### config.mk
export PLATFORM = asap7
export DESIGN_NAME = alu_core
export DESIGN_NICKNAME = d
export VERILOG_FILES = /design/src/rtl/alu_pkg.sv /design/src/rtl/alu_comb.sv /design/src/rtl/alu_core.sv
export SDC_FILE = /design/constraint.sdc
export NUM_CORES = 1
export LEC_CHECK = 0
export BUFFER_PORTS_ARGS = -buffer_cell BUFx2_ASAP7_75t_R
export CAP_MARGIN = 15
export CORE_UTILIZATION = 54
export CORNER = BC
export CTS_CLUSTER_SIZE = 28
export DETAILED_ROUTE_END_ITERATION = 16
export GPL_TIMING_DRIVEN = 0
export PLACE_DENSITY = 0.81
export SLEW_MARGIN = 30
export SYNTH_ARGS = -nofsm -noshare
export SYNTH_HDL_FRONTEND = slang
export SYNTH_SLANG_ARGS = --single-unit
### constraint.sdc
# times in ps, capacitances in fF
create_clock -name clock -period 180 [get_ports clock]
set_clock_uncertainty 10 [all_clocks]
set_input_delay 9 -clock clock [delete_from_list [all_inputs] [get_ports clock]]
set_output_delay 9 -clock clock [all_outputs]
set_load 5 [all_outputs]
### src/rtl/alu_pkg.sv
// Shared definitions for the ALU: operation encoding and status flag positions.
package alu_pkg;

  // The op select is always interpreted as a 3-bit code after zero-extension.
  localparam int OP_ENC_W = 3;

  // Total number of status flags the ALU can produce.
  localparam int FLAG_W = 4;

  // Operation encoding.
  localparam logic [OP_ENC_W-1:0] OP_ADD = 3'd0;
  localparam logic [OP_ENC_W-1:0] OP_SUB = 3'd1;
  localparam logic [OP_ENC_W-1:0] OP_AND = 3'd2;
  localparam logic [OP_ENC_W-1:0] OP_OR  = 3'd3;
  localparam logic [OP_ENC_W-1:0] OP_XOR = 3'd4;
  localparam logic [OP_ENC_W-1:0] OP_NOT = 3'd5;
  localparam logic [OP_ENC_W-1:0] OP_SHL = 3'd6;
  localparam logic [OP_ENC_W-1:0] OP_SHR = 3'd7;

  // Flag bit positions inside the status vector.
  localparam int FLAG_C = 0;  // carry / borrow / shifted-out bit
  localparam int FLAG_Z = 1;  // result is zero
  localparam int FLAG_N = 2;  // result sign bit
  localparam int FLAG_V = 3;  // signed overflow (ADD/SUB only)

endpackage

### src/rtl/alu_comb.sv
// Purely combinational ALU evaluation: result and all four status flags
// from op, a and b. No clock, no state.
module alu_comb
  import alu_pkg::*;
#(
  parameter int w    = 8,
  parameter int op_w = 1
) (
  input  logic [op_w-1:0]   op,
  input  logic [w-1:0]      a,
  input  logic [w-1:0]      b,
  output logic [w-1:0]      result,
  output logic [FLAG_W-1:0] flags
);

  logic [OP_ENC_W-1:0] op_ext;
  logic [w:0]          sum_ext;
  logic [w:0]          diff_ext;
  logic [w-1:0]        res;
  logic                carry;
  logic                ovf;
  logic                op_known;

  // Evaluate the selected operation; arithmetic is done one bit wider so the
  // top bit is the carry-out (ADD) or borrow (SUB).
  always_comb begin
    op_ext   = OP_ENC_W'(op);
    sum_ext  = {1'b0, a} + {1'b0, b};
    diff_ext = {1'b0, a} - {1'b0, b};
    res      = '0;
    carry    = 1'b0;
    ovf      = 1'b0;
    op_known = 1'b1;
    case (op_ext)
      OP_ADD: begin
        res   = sum_ext[w-1:0];
        carry = sum_ext[w];
        // Overflow: operands share a sign and the result sign differs.
        ovf   = (a[w-1] == b[w-1]) && (sum_ext[w-1] != a[w-1]);
      end
      OP_SUB: begin
        res   = diff_ext[w-1:0];
        carry = diff_ext[w];
        // Overflow: operand signs differ and the result sign differs from a.
        ovf   = (a[w-1] != b[w-1]) && (diff_ext[w-1] != a[w-1]);
      end
      OP_AND: res = a & b;
      OP_OR:  res = a | b;
      OP_XOR: res = a ^ b;
      OP_NOT: res = ~a;
      OP_SHL: begin
        res   = {a[w-2:0], 1'b0};
        carry = a[w-1];
      end
      OP_SHR: begin
        res   = {1'b0, a[w-1:1]};
        carry = a[0];
      end
      default: begin
        // Only reachable with X/Z on op: everything, including Z, reads 0.
        res      = '0;
        carry    = 1'b0;
        ovf      = 1'b0;
        op_known = 1'b0;
      end
    endcase
  end

  // Pack the flags; Z is qualified so the unknown-op branch yields all zeros.
  always_comb begin
    result         = res;
    flags          = '0;
    flags[FLAG_C]  = carry;
    flags[FLAG_Z]  = op_known && (res == '0);
    flags[FLAG_N]  = res[w-1];
    flags[FLAG_V]  = ovf;
  end

endmodule

### src/rtl/alu_core.sv
// Registered integer ALU. Inputs are sampled every rising clock edge and the
// result/status appear one cycle later. There is no handshake: a new
// operation is accepted on every edge while reset_n is high, and outputs are
// always considered valid one edge after the inputs were presented.
module alu_core
  import alu_pkg::*;
#(
  parameter int w        = 8,
  parameter int op_w     = 1,
  parameter int status_w = 1
) (
  input  logic                clock,
  input  logic                reset_n,
  output logic [w-1:0]        result,
  output logic [status_w-1:0] status,
  input  logic [op_w-1:0]     op,
  input  logic [w-1:0]        a,
  input  logic [w-1:0]        b
);

  logic [w-1:0]        comb_result;
  logic [FLAG_W-1:0]   comb_flags;
  logic [w-1:0]        result_d;
  logic [w-1:0]        result_q;
  logic [status_w-1:0] status_d;
  logic [status_w-1:0] status_q;
  logic                unused_flags;

  alu_comb #(
    .w    (w),
    .op_w (op_w)
  ) u_alu_comb (
    .op     (op),
    .a      (a),
    .b      (b),
    .result (comb_result),
    .flags  (comb_flags)
  );

  // Flags above status_w are computed but not exported.
  assign unused_flags = ^comb_flags;

  // Next-state for the output register: only the low status_w flags are kept.
  always_comb begin
    result_d = comb_result;
    status_d = comb_flags[status_w-1:0];
  end

  // Output register stage; async reset clears outputs immediately.
  always_ff @(posedge clock or negedge reset_n) begin
    if (!reset_n) begin
      result_q <= '0;
      status_q <= '0;
    end else begin
      result_q <= result_d;
      status_q <= status_d;
    end
  end

  assign result = result_q;
  assign status = status_q;

endmodule

==> results of run 1 <==
[routing by layer]
| layer | share of wire | wire [um] |
|---|---|---|
| M2 | 0.33 | 79 |
| M3 | 0.51 | 124 |
| M4 | 0.11 | 27 |
| M5 | 0.045 | 11 |
| M7 | 0 | 0 |
| M6 | 0 | 0 |
[per-stage QoR]
step / utilization / cells / power (mW) / cell area (um^2) / TNS, ps
6_report: 0.7039 / 195 / 0.3187 / 18.72 / 0
5_1_grt: 0.7039 / 195 / 0.3299 / 18.72 / 0
4_1_cts: 0.7039 / 195 / 0.3199 / 18.72 / 0
3_5_place_dp: 0.6711 / 183 / 0.2620 / 17.85 / -28.16
3_3_place_gp: 0.6711 / 183 / 0.2599 / 17.85 / -26.07
2_1_floorplan: - / 124 / 0.2248 / 15.21 / 0
[area by class of cell]
class                           instances  area, um^2  share of cell area
Buffer                                  6      0.7436             0.03972
Clock buffer                            4      0.2916             0.01558
Inverter                               22       1.021             0.05452
Multi-Input combinational cell         78       9.637              0.5148
Sequential cell                         9       3.412              0.1822
Tap cell                               38       1.108             0.05919
Tie cell                                9      0.3937             0.02103
Timing Repair Buffer                   29       2.114              0.1129
[where the power goes]
part	internal (mW)	switching, mW
Sequential	0.0848	0.00409
Clock	0.0293	0.0248
Combinational	0.0881	0.0875
Total	0.202	0.116
[synth_stat cells, types with 3 or more instances]
cell | instances | share of area
AND2x2_ASAP7_75t_R | 5 | 0.029
AND3x1_ASAP7_75t_R | 3 | 0.018
NAND2x1_ASAP7_75t_R | 7 | 0.041
MAJx2_ASAP7_75t_R | 12 | 0.11
AO22x1_ASAP7_75t_R | 3 | 0.026
XNOR2x2_ASAP7_75t_R | 3 | 0.032
OA21x2_ASAP7_75t_R | 4 | 0.027
INVx2_ASAP7_75t_R | 4 | 0.016
OA211x2_ASAP7_75t_R | 3 | 0.024
AO21x1_ASAP7_75t_R | 7 | 0.041
AND2x4_ASAP7_75t_R | 3 | 0.029
DFFASRHQNx1_ASAP7_75t_R | 9 | 0.23
INVx1_ASAP7_75t_R | 18 | 0.053
BUFx6f_ASAP7_75t_R | 3 | 0.029
XOR2x2_ASAP7_75t_R | 8 | 0.086
OR2x2_ASAP7_75t_R | 3 | 0.018
AO221x1_ASAP7_75t_R | 4 | 0.039
[logic make-up (layout without fill, tap and decap cells)]
kind of cell    count (synthesis)  after routing  share of synthesized area
buf+inv                        28             61                     0.1187
compound gates                 27             27                     0.2149
simple gates                   24             24                     0.1580
fa+ha+maj                      14             14                     0.1335
xor+xnor                       13             13                     0.1423
flops                           9              9                     0.2296
other cells                     1              9                   0.002944
[cell usage in the layout, fill, tap and decap left out, types with 3 or more instances in the layout]
cell type                instances
AND2x4_ASAP7_75t_R               3
XOR2x2_ASAP7_75t_R               8
BUFx2_ASAP7_75t_R               34
OR2x2_ASAP7_75t_R                3
XNOR2x2_ASAP7_75t_R              3
TIEHIx1_ASAP7_75t_R              9
BUFx6f_ASAP7_75t_R               3
AND3x1_ASAP7_75t_R               3
MAJx2_ASAP7_75t_R               12
AO22x1_ASAP7_75t_R               3
OA211x2_ASAP7_75t_R              3
INVx2_ASAP7_75t_R                4
INVx1_ASAP7_75t_R               18
DFFASRHQNx1_ASAP7_75t_R          9
AO21x1_ASAP7_75t_R               7
NAND2x1_ASAP7_75t_R              7
OA21x2_ASAP7_75t_R               4
AO221x1_ASAP7_75t_R              4
AND2x2_ASAP7_75t_R               5
[how the worst min path moves through the flow]
stage | startpoint | endpoint | cells past startpoint
floorplan | reset_n | result[0] | 0
global placement | reset_n | result[2] | 1
detailed placement | reset_n | result[1] | 1
CTS | b[6] | result[6] | 3
global route | b[6] | result[6] | 3
finish | b[6] | result[6] | 3
[state kept, by name, indices dropped and copies added, names as in the netlist]
register	flops
result	8
status	1
[timing repair]
| item | CTS | global route |
|---|---|---|
| setup buffers | 0 | 0 |
| hold endpoints to repair | 14 | 0 |
| hold buffers | 8 | 0 |
==> metrics.txt, run 1 <==
# TYPE chip_impl_metric gauge
chip_impl_info{name="outcome",value="finished clean"} 1
chip_impl_metric{name="drtAntennaViolNets",unit=""} 0
chip_impl_metric{name="critical_path.max_stage_delay",unit="ps"} 27
chip_impl_metric{name="gp_routability_congestion",unit=""} 0.4579
chip_impl_metric{name="setup-violations-final",unit=""} 0
chip_impl_info{name="cp_cell_sequence",value="BUFx2, INVx1, AND2x2, FAx1, MAJx2, AO221x1, NAND3x1, OA21x2, XOR2x1"} 1
chip_impl_metric{name="irDropWorstVdd",unit="mV"} 8.947
chip_impl_info{name="critPathCaptureType",value="register"} 1
chip_impl_metric{name="slew_headroom",unit=""} 0.8781
chip_impl_metric{name="fraction_of_layout_instances_using_a_drive_strength_above_1",unit=""} 0.5478
chip_impl_metric{name="worst-endpoint-required",unit="ps"} 184
chip_impl_metric{name="layout.nets",unit=""} 179
chip_impl_metric{name="ys.warnings.count",unit=""} 1
chip_impl_metric{name="wl_per_cell",unit="um"} 1.246
chip_impl_metric{name="sequential_element_share_of_the_synthesized_area",unit=""} 0.2296
chip_impl_metric{name="timing.final.crit_period",unit="ps"} 164.5
chip_impl_info{name="critical_path.top_delay_family",value="compound AO/OA/AOI/OAI gates"} 1
chip_impl_metric{name="place_ws",unit="ps"} -14.40
chip_impl_metric{name="power_density",unit="nW/um^2"} 17020
chip_impl_metric{name="m2_track_demand_over_resource_in_global_routing",unit=""} 0.1172
chip_impl_metric{name="worst-slew-pin-transition",unit="ps"} 38.99
chip_impl_metric{name="power.static_leakage",unit="nW"} 11.17
chip_impl_metric{name="floorplan.die.height",unit="um"} 7.245
chip_impl_metric{name="io_pins",unit=""} 28
chip_impl_info{name="setup.worst_path.start",value="a[0]"} 1
chip_impl_info{name="timing.critical_path.slowest_stage_cell",value="AO221x1_ASAP7_75t_R"} 1
chip_impl_metric{name="cp_num_cells",unit=""} 9
chip_impl_metric{name="antenna_cells",unit=""} 0
chip_impl_metric{name="ys_types",unit=""} 28
chip_impl_metric{name="grt_first_pass_wirelength",unit="um"} 437
chip_impl_metric{name="globalRoutem3Util",unit=""} 0.1409
chip_impl_metric{name="floorplan.initialDensity",unit=""} 0.5587
chip_impl_metric{name="grt_start_max_net_pins",unit=""} 11
chip_impl_metric{name="critical_path.n_buffers_inverters",unit=""} 2
chip_impl_info{name="synth_top_flop_cell",value="DFFASRHQNx1_ASAP7_75t_R"} 1
chip_impl_metric{name="postSynthRegisterBits",unit=""} 9
chip_impl_metric{name="timing.final.ws_setup",unit="ps"} 15.49
chip_impl_info{name="layer_with_the_highest_usage_after_global_routing",value="M3"} 1
chip_impl_metric{name="die_width",unit="um"} 7.245
chip_impl_metric{name="arrival",unit="ps"} 169
chip_impl_metric{name="viasPerCell",unit=""} 5.574
chip_impl_metric{name="clock_path_buffers",unit=""} 2
chip_impl_metric{name="groute.layer.m4.usage",unit=""} 0.02600
chip_impl_metric{name="syn_inst",unit=""} 116
chip_impl_metric{name="post-dp-hpwl",unit="um"} 209.1
chip_impl_metric{name="layout.filler_cells",unit=""} 151
chip_impl_info{name="min_path_type",value="primary input to register"} 1
chip_impl_info{name="cp-start-kind",value="primary input"} 1
chip_impl_info{name="cts_root_buf",value="BUFx2_ASAP7_75t_R"} 1
chip_impl_info{name="setup.worst_path.class",value="primary input to register"} 1
chip_impl_metric{name="grt.total_usage",unit=""} 0.06369
chip_impl_metric{name="avgSynthCellArea",unit="um^2"} 0.1281
chip_impl_metric{name="placeableCoreArea",unit="um^2"} 26.59
chip_impl_metric{name="drt_pass1_iterations",unit=""} 2
chip_impl_metric{name="drt_drc_violations_left",unit=""} 0
chip_impl_metric{name="finalHoldViolations",unit=""} 0
chip_impl_info{name="rsz0062_at_grt",value="no"} 1
chip_impl_metric{name="finalCritPeriodShare",unit=""} 0.9140
chip_impl_metric{name="vias",unit=""} 1087
chip_impl_metric{name="maxCapViolations",unit=""} 0
chip_impl_metric{name="postSynth.asyncResetShare",unit=""} 1.000
chip_impl_metric{name="max_freq",unit="MHz"} 6079
chip_impl_metric{name="cts_inserted_buffers",unit=""} 3
chip_impl_metric{name="timing_max_transition_violations_final",unit=""} 0
chip_impl_metric{name="cts_sinks",unit=""} 9
chip_impl_metric{name="via_count_of_the_first_global_routing_pass",unit=""} 1129
chip_impl_metric{name="layout-area-overhead-vs-synth",unit="%"} 26.01
chip_impl_metric{name="drt-initial-drc-count",unit=""} 19
chip_impl_metric{name="die_area",unit="um^2"} 52.49
chip_impl_metric{name="path_clk_slew",unit="ps"} 12
chip_impl_metric{name="postCtsResizedCells",unit=""} 0
chip_impl_metric{name="cp_max_fo",unit=""} 3
chip_impl_metric{name="placement.io_buffers",unit=""} 21
chip_impl_info{name="clock_tree_from_tritoncts",value="done"} 1
chip_impl_metric{name="hold_slack",unit="ps"} 0.4428
chip_impl_info{name="worst_setup_path_endpoint",value="result[6]"} 1
chip_impl_metric{name="global_route.overflow_total",unit=""} 0
chip_impl_metric{name="num_rows",unit=""} 19
chip_impl_metric{name="cts-htree-levels",unit=""} 1
chip_impl_metric{name="syn_area",unit="um^2"} 14.86
chip_impl_metric{name="totalWireLength",unit="um"} 243
Note: power is estimated with default switching activity, not from simulation.
==> run 2: changes to the inputs <==
--- a/config.mk
+++ b/config.mk
@@ -7,12 +7,13 @@
 export LEC_CHECK = 0
 export BUFFER_PORTS_ARGS = -buffer_cell BUFx2_ASAP7_75t_R
 export CAP_MARGIN = 15
-export CORE_UTILIZATION = 54
+export CORE_UTILIZATION = 56
 export CORNER = BC
-export CTS_CLUSTER_SIZE = 28
+export CTS_BUF_LIST = BUFx8_ASAP7_75t_R
+export CTS_CLUSTER_SIZE = 24
 export DETAILED_ROUTE_END_ITERATION = 16
 export GPL_TIMING_DRIVEN = 0
-export PLACE_DENSITY = 0.81
+export PLACE_DENSITY = 0.84
 export SLEW_MARGIN = 30
 export SYNTH_ARGS = -nofsm -noshare
 export SYNTH_HDL_FRONTEND = slang
==> run 2 against run 1 <==
  * Global-route usage up 0.59 points
  * Critical path depth is 1 higher
  * Routed wire length grew 7.0%
  * Total power rose by 16%
  * Critical endpoint unchanged
  * Count of clock-buffer cells in the layout shrank 1
  * Non-clock buffer count is 2 higher
  * First-iteration DRC count up 32%
  * Fmax shrank 5.8%
  * Cell count unchanged
==> metrics.txt, run 2 (synthesized netlist as in run 1, its figures left out) <==
# TYPE chip_impl_metric gauge
chip_impl_metric{name="via_count_of_the_first_global_routing_pass",unit=""} 1192
chip_impl_metric{name="max_freq",unit="MHz"} 5723
chip_impl_metric{name="timing.final.ws_setup",unit="ps"} 5.273
chip_impl_info{name="cts_root_buf",value="BUFx8_ASAP7_75t_R"} 1
chip_impl_metric{name="floorplan.initialDensity",unit=""} 0.6023
chip_impl_metric{name="wl_m2",unit="um"} 82
chip_impl_metric{name="die_area",unit="um^2"} 51.12
chip_impl_info{name="cp-start-kind",value="primary input"} 1
chip_impl_metric{name="cts-htree-levels",unit=""} 1
chip_impl_metric{name="wl_per_cell",unit="um"} 1.333
chip_impl_metric{name="totalWireLength",unit="um"} 260
chip_impl_metric{name="placeableCoreArea",unit="um^2"} 24.67
chip_impl_metric{name="place_ws",unit="ps"} -14.88
chip_impl_metric{name="worst-slew-pin-transition",unit="ps"} 36.38
chip_impl_metric{name="placement.io_buffers",unit=""} 21
chip_impl_metric{name="irDropWorstVdd",unit="mV"} 9.179
chip_impl_info{name="cp_cell_sequence",value="BUFx2, BUFx2, INVx1, AND2x2, FAx1, MAJx2, AO221x1, NAND3x1, OA21x2, XOR2x1"} 1
chip_impl_metric{name="maxCapViolations",unit=""} 0
chip_impl_metric{name="grt.total_usage",unit=""} 0.06963
chip_impl_metric{name="layout-area-overhead-vs-synth",unit="%"} 28.46
chip_impl_metric{name="vias",unit=""} 1154
chip_impl_metric{name="cts_sinks",unit=""} 9
chip_impl_metric{name="largest_register_ff_count",unit=""} 8
chip_impl_metric{name="m3_length",unit="um"} 140
chip_impl_metric{name="swShare",unit=""} 0.3243
chip_impl_metric{name="clock_path_buffers",unit=""} 2
chip_impl_metric{name="finalHoldViolations",unit=""} 0
chip_impl_metric{name="power.static_leakage",unit="nW"} 11.56
chip_impl_metric{name="gp_routability_congestion",unit=""} 0.4631
chip_impl_info{name="mostFrequentLayoutCells",value="BUFx2_ASAP7_75t_R, INVx1_ASAP7_75t_R, MAJx2_ASAP7_75t_R"} 1
chip_impl_info{name="min_path_type",value="primary input to register"} 1
chip_impl_info{name="setup.worst_path.start",value="a[0]"} 1
chip_impl_metric{name="setup-violations-final",unit=""} 0
chip_impl_metric{name="power.switching",unit="mW"} 0.1202
chip_impl_metric{name="internal_power",unit="mW"} 0.2504
chip_impl_info{name="outcome",value="finished clean"} 1
chip_impl_metric{name="io_pins",unit=""} 28
chip_impl_metric{name="viasPerCell",unit=""} 5.918
chip_impl_metric{name="die_width",unit="um"} 7.150
chip_impl_metric{name="grt_first_pass_wirelength",unit="um"} 468
chip_impl_info{name="worst_setup_path_endpoint",value="result[6]"} 1
chip_impl_metric{name="antenna_cells",unit=""} 0
chip_impl_metric{name="cp_max_fo",unit=""} 3
chip_impl_metric{name="drtAntennaViolNets",unit=""} 0
chip_impl_metric{name="power_frac_seq",unit=""} 0.242
chip_impl_metric{name="totalPowerFinal",unit="mW"} 0.3706
chip_impl_info{name="layout.cells.most_common",value="BUFx2_ASAP7_75t_R"} 1
chip_impl_metric{name="power_frac_comb",unit=""} 0.479
chip_impl_metric{name="arrival",unit="ps"} 182
chip_impl_info{name="setup.worst_path.class",value="primary input to register"} 1
chip_impl_metric{name="power.clock.fraction",unit=""} 0.280
chip_impl_metric{name="fraction_of_layout_instances_using_a_drive_strength_above_1",unit=""} 0.5472
chip_impl_metric{name="m4_length",unit="um"} 27
chip_impl_info{name="timing.critical_path.slowest_stage_cell",value="AO221x1_ASAP7_75t_R"} 1
chip_impl_info{name="rsz0062_at_grt",value="no"} 1
chip_impl_metric{name="drt-initial-drc-count",unit=""} 25
chip_impl_metric{name="worst-endpoint-required",unit="ps"} 187
chip_impl_metric{name="drt_drc_violations_left",unit=""} 0
chip_impl_metric{name="floorplan.die.height",unit="um"} 7.150
chip_impl_metric{name="post_cts.repair.setup_buffers",unit=""} 0
chip_impl_metric{name="global_route.overflow_total",unit=""} 0
chip_impl_metric{name="layout.nets",unit=""} 181
chip_impl_metric{name="timing.final.crit_period",unit="ps"} 174.7
chip_impl_metric{name="slew_headroom",unit=""} 0.8863
chip_impl_info{name="critPathCaptureType",value="register"} 1
chip_impl_metric{name="power_density",unit="nW/um^2"} 19420
chip_impl_metric{name="drt_pass1_iterations",unit=""} 2
chip_impl_metric{name="grt_start_max_net_pins",unit=""} 11
chip_impl_metric{name="critical_path.max_stage_delay",unit="ps"} 27
chip_impl_metric{name="hold_slack",unit="ps"} 0.6706
chip_impl_metric{name="finalCritPeriodShare",unit=""} 0.9707
chip_impl_metric{name="num_rows",unit=""} 18
chip_impl_info{name="critical-path-top-cell-by-count",value="BUFx2_ASAP7_75t_R"} 1
chip_impl_info{name="clock_tree_from_tritoncts",value="done"} 1
chip_impl_metric{name="timing_max_transition_violations_final",unit=""} 0
chip_impl_metric{name="cts_inserted_buffers",unit=""} 3
chip_impl_metric{name="path_clk_slew",unit="ps"} 8
chip_impl_metric{name="post-dp-hpwl",unit="um"} 224.1
==> run 2: stage by stage <==
stage,setup TNS (ps),std cells,utilization,instance area [um^2]
final,0,195,0.7736,19.09
after global routing,0,195,0.7736,19.09
after CTS,0,195,0.7736,19.09
after detailed placement,-28.67,181,0.7210,17.79
after global placement,-25.35,181,0.7210,17.79
after floorplan,0,124,-,15.21
==> run 2: area by class of cell <==
| class | instances | area, um^2 |
|---|---|---|
| Buffer | 6 | 0.7436 |
| Sequential cell | 9 | 3.412 |
| Tap cell | 36 | 1.050 |
| Timing Repair Buffer | 31 | 2.260 |
| Fill cell | 149 | 5.584 |
| Multi-Input combinational cell | 78 | 9.637 |
| Clock buffer | 3 | 0.5249 |
| Inverter | 22 | 1.021 |
| Tie cell | 9 | 0.3937 |
| Clock inverter | 1 | 0.04374 |
==> run 2: critical path: cells and delay by family <==
kind | cells | cell delay (ps)
AOI/OAI and AO/OA | 2 | 46
xor gates and xnor gates | 1 | 15
adders and majority gates | 2 | 43
buffers and inverters | 3 | 37
and+or+nand+nor | 2 | 32
==> run 2: what timing repair did <==
| action | in CTS | in global routing |
|---|---|---|
| setup endpoints to repair | 0 | 0 |
| hold buffers | 10 | 0 |
| resized for setup | 0 | 0 |
| hold endpoints to repair | 14 | 0 |
==> run 2: worst min path at each step <==
| stage | slack [ps] | cells past startpoint | start | endpoint |
|---|---|---|---|---|
| 2_1_floorplan | -18 | 0 | reset_n | result[0] |
| 3_3_place_gp | 4 | 1 | reset_n | result[2] |
| 3_5_place_dp | 4 | 1 | reset_n | result[2] |
| 4_1_cts | 0.4 | 3 | op | result[1] |
| 5_1_grt | 2 | 3 | op | result[1] |
| 6_report | 0.7 | 3 | op | result[1] |
==> run 2: per-layer routing <==
layer,vias to the layer above,global-route usage
M3,68,0.1585
M1,456,-
M4,13,0.02481
M5,2,0.02705
M7,-,0
M2,615,0.1264
M6,0,0
==> run 2: power by group through the flow <==
stage | clock network [mW] | registers [mW] | logic, mW
final | 0.104 | 0.0895 | 0.177
after global routing | 0.107 | 0.0903 | 0.185
after CTS | 0.104 | 0.0898 | 0.178
after detailed placement | 0 | 0.0907 | 0.172
after global placement | 0 | 0.0902 | 0.170
after floorplan | 0 | 0.0900 | 0.135
==> run 3: changes to the inputs <==
--- a/config.mk
+++ b/config.mk
@@ -14,6 +14,7 @@
 export DETAILED_ROUTE_END_ITERATION = 16
 export GPL_TIMING_DRIVEN = 0
 export PLACE_DENSITY = 0.84
+export RECOVER_POWER = 100
 export SLEW_MARGIN = 30
 export SYNTH_ARGS = -nofsm -noshare
 export SYNTH_HDL_FRONTEND = slang
==> run 3 against run 2 <==
  * Combinational power hardly changed
  * Setup slack better by 1.2 ps
  * Global-route usage stayed put
  * Core utilization is 0.24 points lower
  * Clock power hardly changed
  * Sequential share of layout area is 0.055 points higher
  * Via count is 0.43% higher
  * Hold slack hardly changed
  * Die area stayed put
  * Largest power group unchanged
==> metrics.txt, run 3 (synthesized netlist as in run 1, its figures left out) <==
# TYPE chip_impl_metric gauge
chip_impl_metric{name="cts_inserted_buffers",unit=""} 3
chip_impl_metric{name="finalCritPeriodShare",unit=""} 0.9640
chip_impl_info{name="cts_root_buf",value="BUFx8_ASAP7_75t_R"} 1
chip_impl_metric{name="max_freq",unit="MHz"} 5763
chip_impl_metric{name="power.static_leakage",unit="nW"} 11.47
chip_impl_info{name="setup.worst_path.start",value="a[0]"} 1
chip_impl_metric{name="num_rows",unit=""} 18
chip_impl_metric{name="vias",unit=""} 1159
chip_impl_info{name="worstHoldStart",value="op"} 1
chip_impl_metric{name="setup-violations-final",unit=""} 0
chip_impl_metric{name="cts_sinks",unit=""} 9
chip_impl_metric{name="global_route.overflow_total",unit=""} 0
chip_impl_metric{name="finish.utilization",unit=""} 0.7713
chip_impl_metric{name="place_ws",unit="ps"} -14.88
chip_impl_metric{name="layout-area-overhead-vs-synth",unit="%"} 28.07
chip_impl_metric{name="placement.io_buffers",unit=""} 21
chip_impl_info{name="rsz0062_at_grt",value="no"} 1
chip_impl_metric{name="m4_length",unit="um"} 27
chip_impl_metric{name="io_pins",unit=""} 28
chip_impl_metric{name="placed_cells_incl_taps",unit=""} 181
chip_impl_metric{name="drt-initial-drc-count",unit=""} 24
chip_impl_metric{name="wl_m2",unit="um"} 82
chip_impl_metric{name="viasPerCell",unit=""} 5.944
chip_impl_metric{name="maxCapViolations",unit=""} 0
chip_impl_metric{name="path_clk_slew",unit="ps"} 8
chip_impl_metric{name="largest_register_ff_count",unit=""} 8
chip_impl_metric{name="layout.nets",unit=""} 181
chip_impl_metric{name="wl_per_cell",unit="um"} 1.333
chip_impl_metric{name="finalHoldViolations",unit=""} 0
chip_impl_info{name="setup.worst_path.class",value="primary input to register"} 1
chip_impl_metric{name="final-instance-count-excl-fill",unit=""} 195
chip_impl_metric{name="post_cts.repair.setup_buffers",unit=""} 0
chip_impl_metric{name="floorplan.die.height",unit="um"} 7.150
chip_impl_info{name="critPathCaptureType",value="register"} 1
chip_impl_info{name="clock_tree_from_tritoncts",value="done"} 1
chip_impl_metric{name="placeableCoreArea",unit="um^2"} 24.67
chip_impl_metric{name="drt_pass1_iterations",unit=""} 2
chip_impl_metric{name="timing.final.ws_setup",unit="ps"} 6.489
chip_impl_metric{name="drtAntennaViolNets",unit=""} 0
chip_impl_metric{name="power_density",unit="nW/um^2"} 19450
chip_impl_metric{name="die_width",unit="um"} 7.150
chip_impl_metric{name="seq_area",unit="um^2"} 3.412
chip_impl_info{name="mostFrequentLayoutCells",value="BUFx2_ASAP7_75t_R, INVx1_ASAP7_75t_R, MAJx2_ASAP7_75t_R"} 1
chip_impl_metric{name="fin_area",unit="um^2"} 19.03
chip_impl_metric{name="worst-endpoint-required",unit="ps"} 187
chip_impl_info{name="outcome",value="finished clean"} 1
chip_impl_info{name="layout.cells.most_common",value="BUFx2_ASAP7_75t_R"} 1
chip_impl_metric{name="grt.total_usage",unit=""} 0.06963
chip_impl_metric{name="irDropWorstVdd",unit="mV"} 9.178
chip_impl_metric{name="placed_area",unit="um^2"} 17.79
chip_impl_metric{name="fraction_of_layout_instances_using_a_drive_strength_above_1",unit=""} 0.5472
chip_impl_metric{name="arrival",unit="ps"} 181
chip_impl_metric{name="worst-slew-pin-transition",unit="ps"} 36.26
chip_impl_metric{name="multi_input_comb_area",unit="um^2"} 9.579
chip_impl_metric{name="totalWireLength",unit="um"} 260
chip_impl_metric{name="cp_max_fo",unit=""} 3
chip_impl_metric{name="cts-htree-levels",unit=""} 1
chip_impl_metric{name="post-dp-hpwl",unit="um"} 224.1
chip_impl_metric{name="via_count_of_the_first_global_routing_pass",unit=""} 1192
chip_impl_info{name="min_path_type",value="primary input to register"} 1
chip_impl_metric{name="final.setup.tns",unit="ps"} 0
chip_impl_info{name="cp-start-kind",value="primary input"} 1
chip_impl_metric{name="grt_first_pass_wirelength",unit="um"} 468
chip_impl_metric{name="clock_path_buffers",unit=""} 2
chip_impl_metric{name="layout.filler_cells",unit=""} 150
chip_impl_metric{name="gp_routability_congestion",unit=""} 0.4631
chip_impl_metric{name="totalPowerFinal",unit="mW"} 0.3701
chip_impl_metric{name="antenna_cells",unit=""} 0
chip_impl_metric{name="grt_start_max_net_pins",unit=""} 11
chip_impl_metric{name="hold_slack",unit="ps"} 0.6695
chip_impl_metric{name="timing.final.crit_period",unit="ps"} 173.5
chip_impl_metric{name="timing_max_transition_violations_final",unit=""} 0
chip_impl_metric{name="slew_headroom",unit=""} 0.8867
chip_impl_metric{name="drt_drc_violations_left",unit=""} 0
chip_impl_metric{name="m3_length",unit="um"} 140
chip_impl_metric{name="floorplan.initialDensity",unit=""} 0.6023
chip_impl_metric{name="die_area",unit="um^2"} 51.12
-- run 3: cell type report --
| type | instances | area share |
|---|---|---|
| multi-input combinational | 78 | 0.5034 |
| clock buffer | 3 | 0.02759 |
| inverter | 22 | 0.05364 |
| timing repair buffer | 31 | 0.1188 |
| tap | 36 | 0.05517 |
| sequential | 9 | 0.1793 |
| buffer | 6 | 0.03908 |
| clock inverter | 1 | 0.002299 |
| tie | 9 | 0.02069 |
-- run 3: metal layers --
metal | global-route usage | share of wire | vias up
M1 | - | - | 456
M2 | 0.1264 | 0.32 | 620
M3 | 0.1585 | 0.54 | 68
M4 | 0.02481 | 0.10 | 13
M5 | 0.02705 | 0.038 | 2
M6 | 0 | 0 | 0
M7 | 0 | 0 | -
-- run 3: final timing paths --
check / endpoint / slack [ps] / cells after the start
max in group asynchronous: result[7] / 148 / 4
min: result[1] / 0.7 / 3
min in group asynchronous: result[4] / 2 / 4
max: result[6] / 6 / 10
-- run 3: worst max-delay path, cell delays in order --
cell                 delay [ps]
BUFx2_ASAP7_75t_R            11
BUFx2_ASAP7_75t_R            14
INVx1_ASAP7_75t_R            11
AND2x2_ASAP7_75t_R           18
FAx1_ASAP7_75t_R             17
MAJx2_ASAP7_75t_R            26
AO221x1_ASAP7_75t_R          27
NAND3x1_ASAP7_75t_R          14
OA21x2_ASAP7_75t_R           19
XOR2x1_ASAP7_75t_R           15
-- run 3: timing repair --
action	CTS	global route
hold endpoints to repair	14	0
hold buffers	10	0
gates resized for setup	0	0
-- run 3: report_power, final --
| group | leakage [nW] | switching (mW) | internal [mW] |
|---|---|---|---|
| clock | 0.473 | 0.0273 | 0.0763 |
| sequential | 1.07 | 0.00432 | 0.0852 |
| combinational | 9.93 | 0.0884 | 0.0885 |
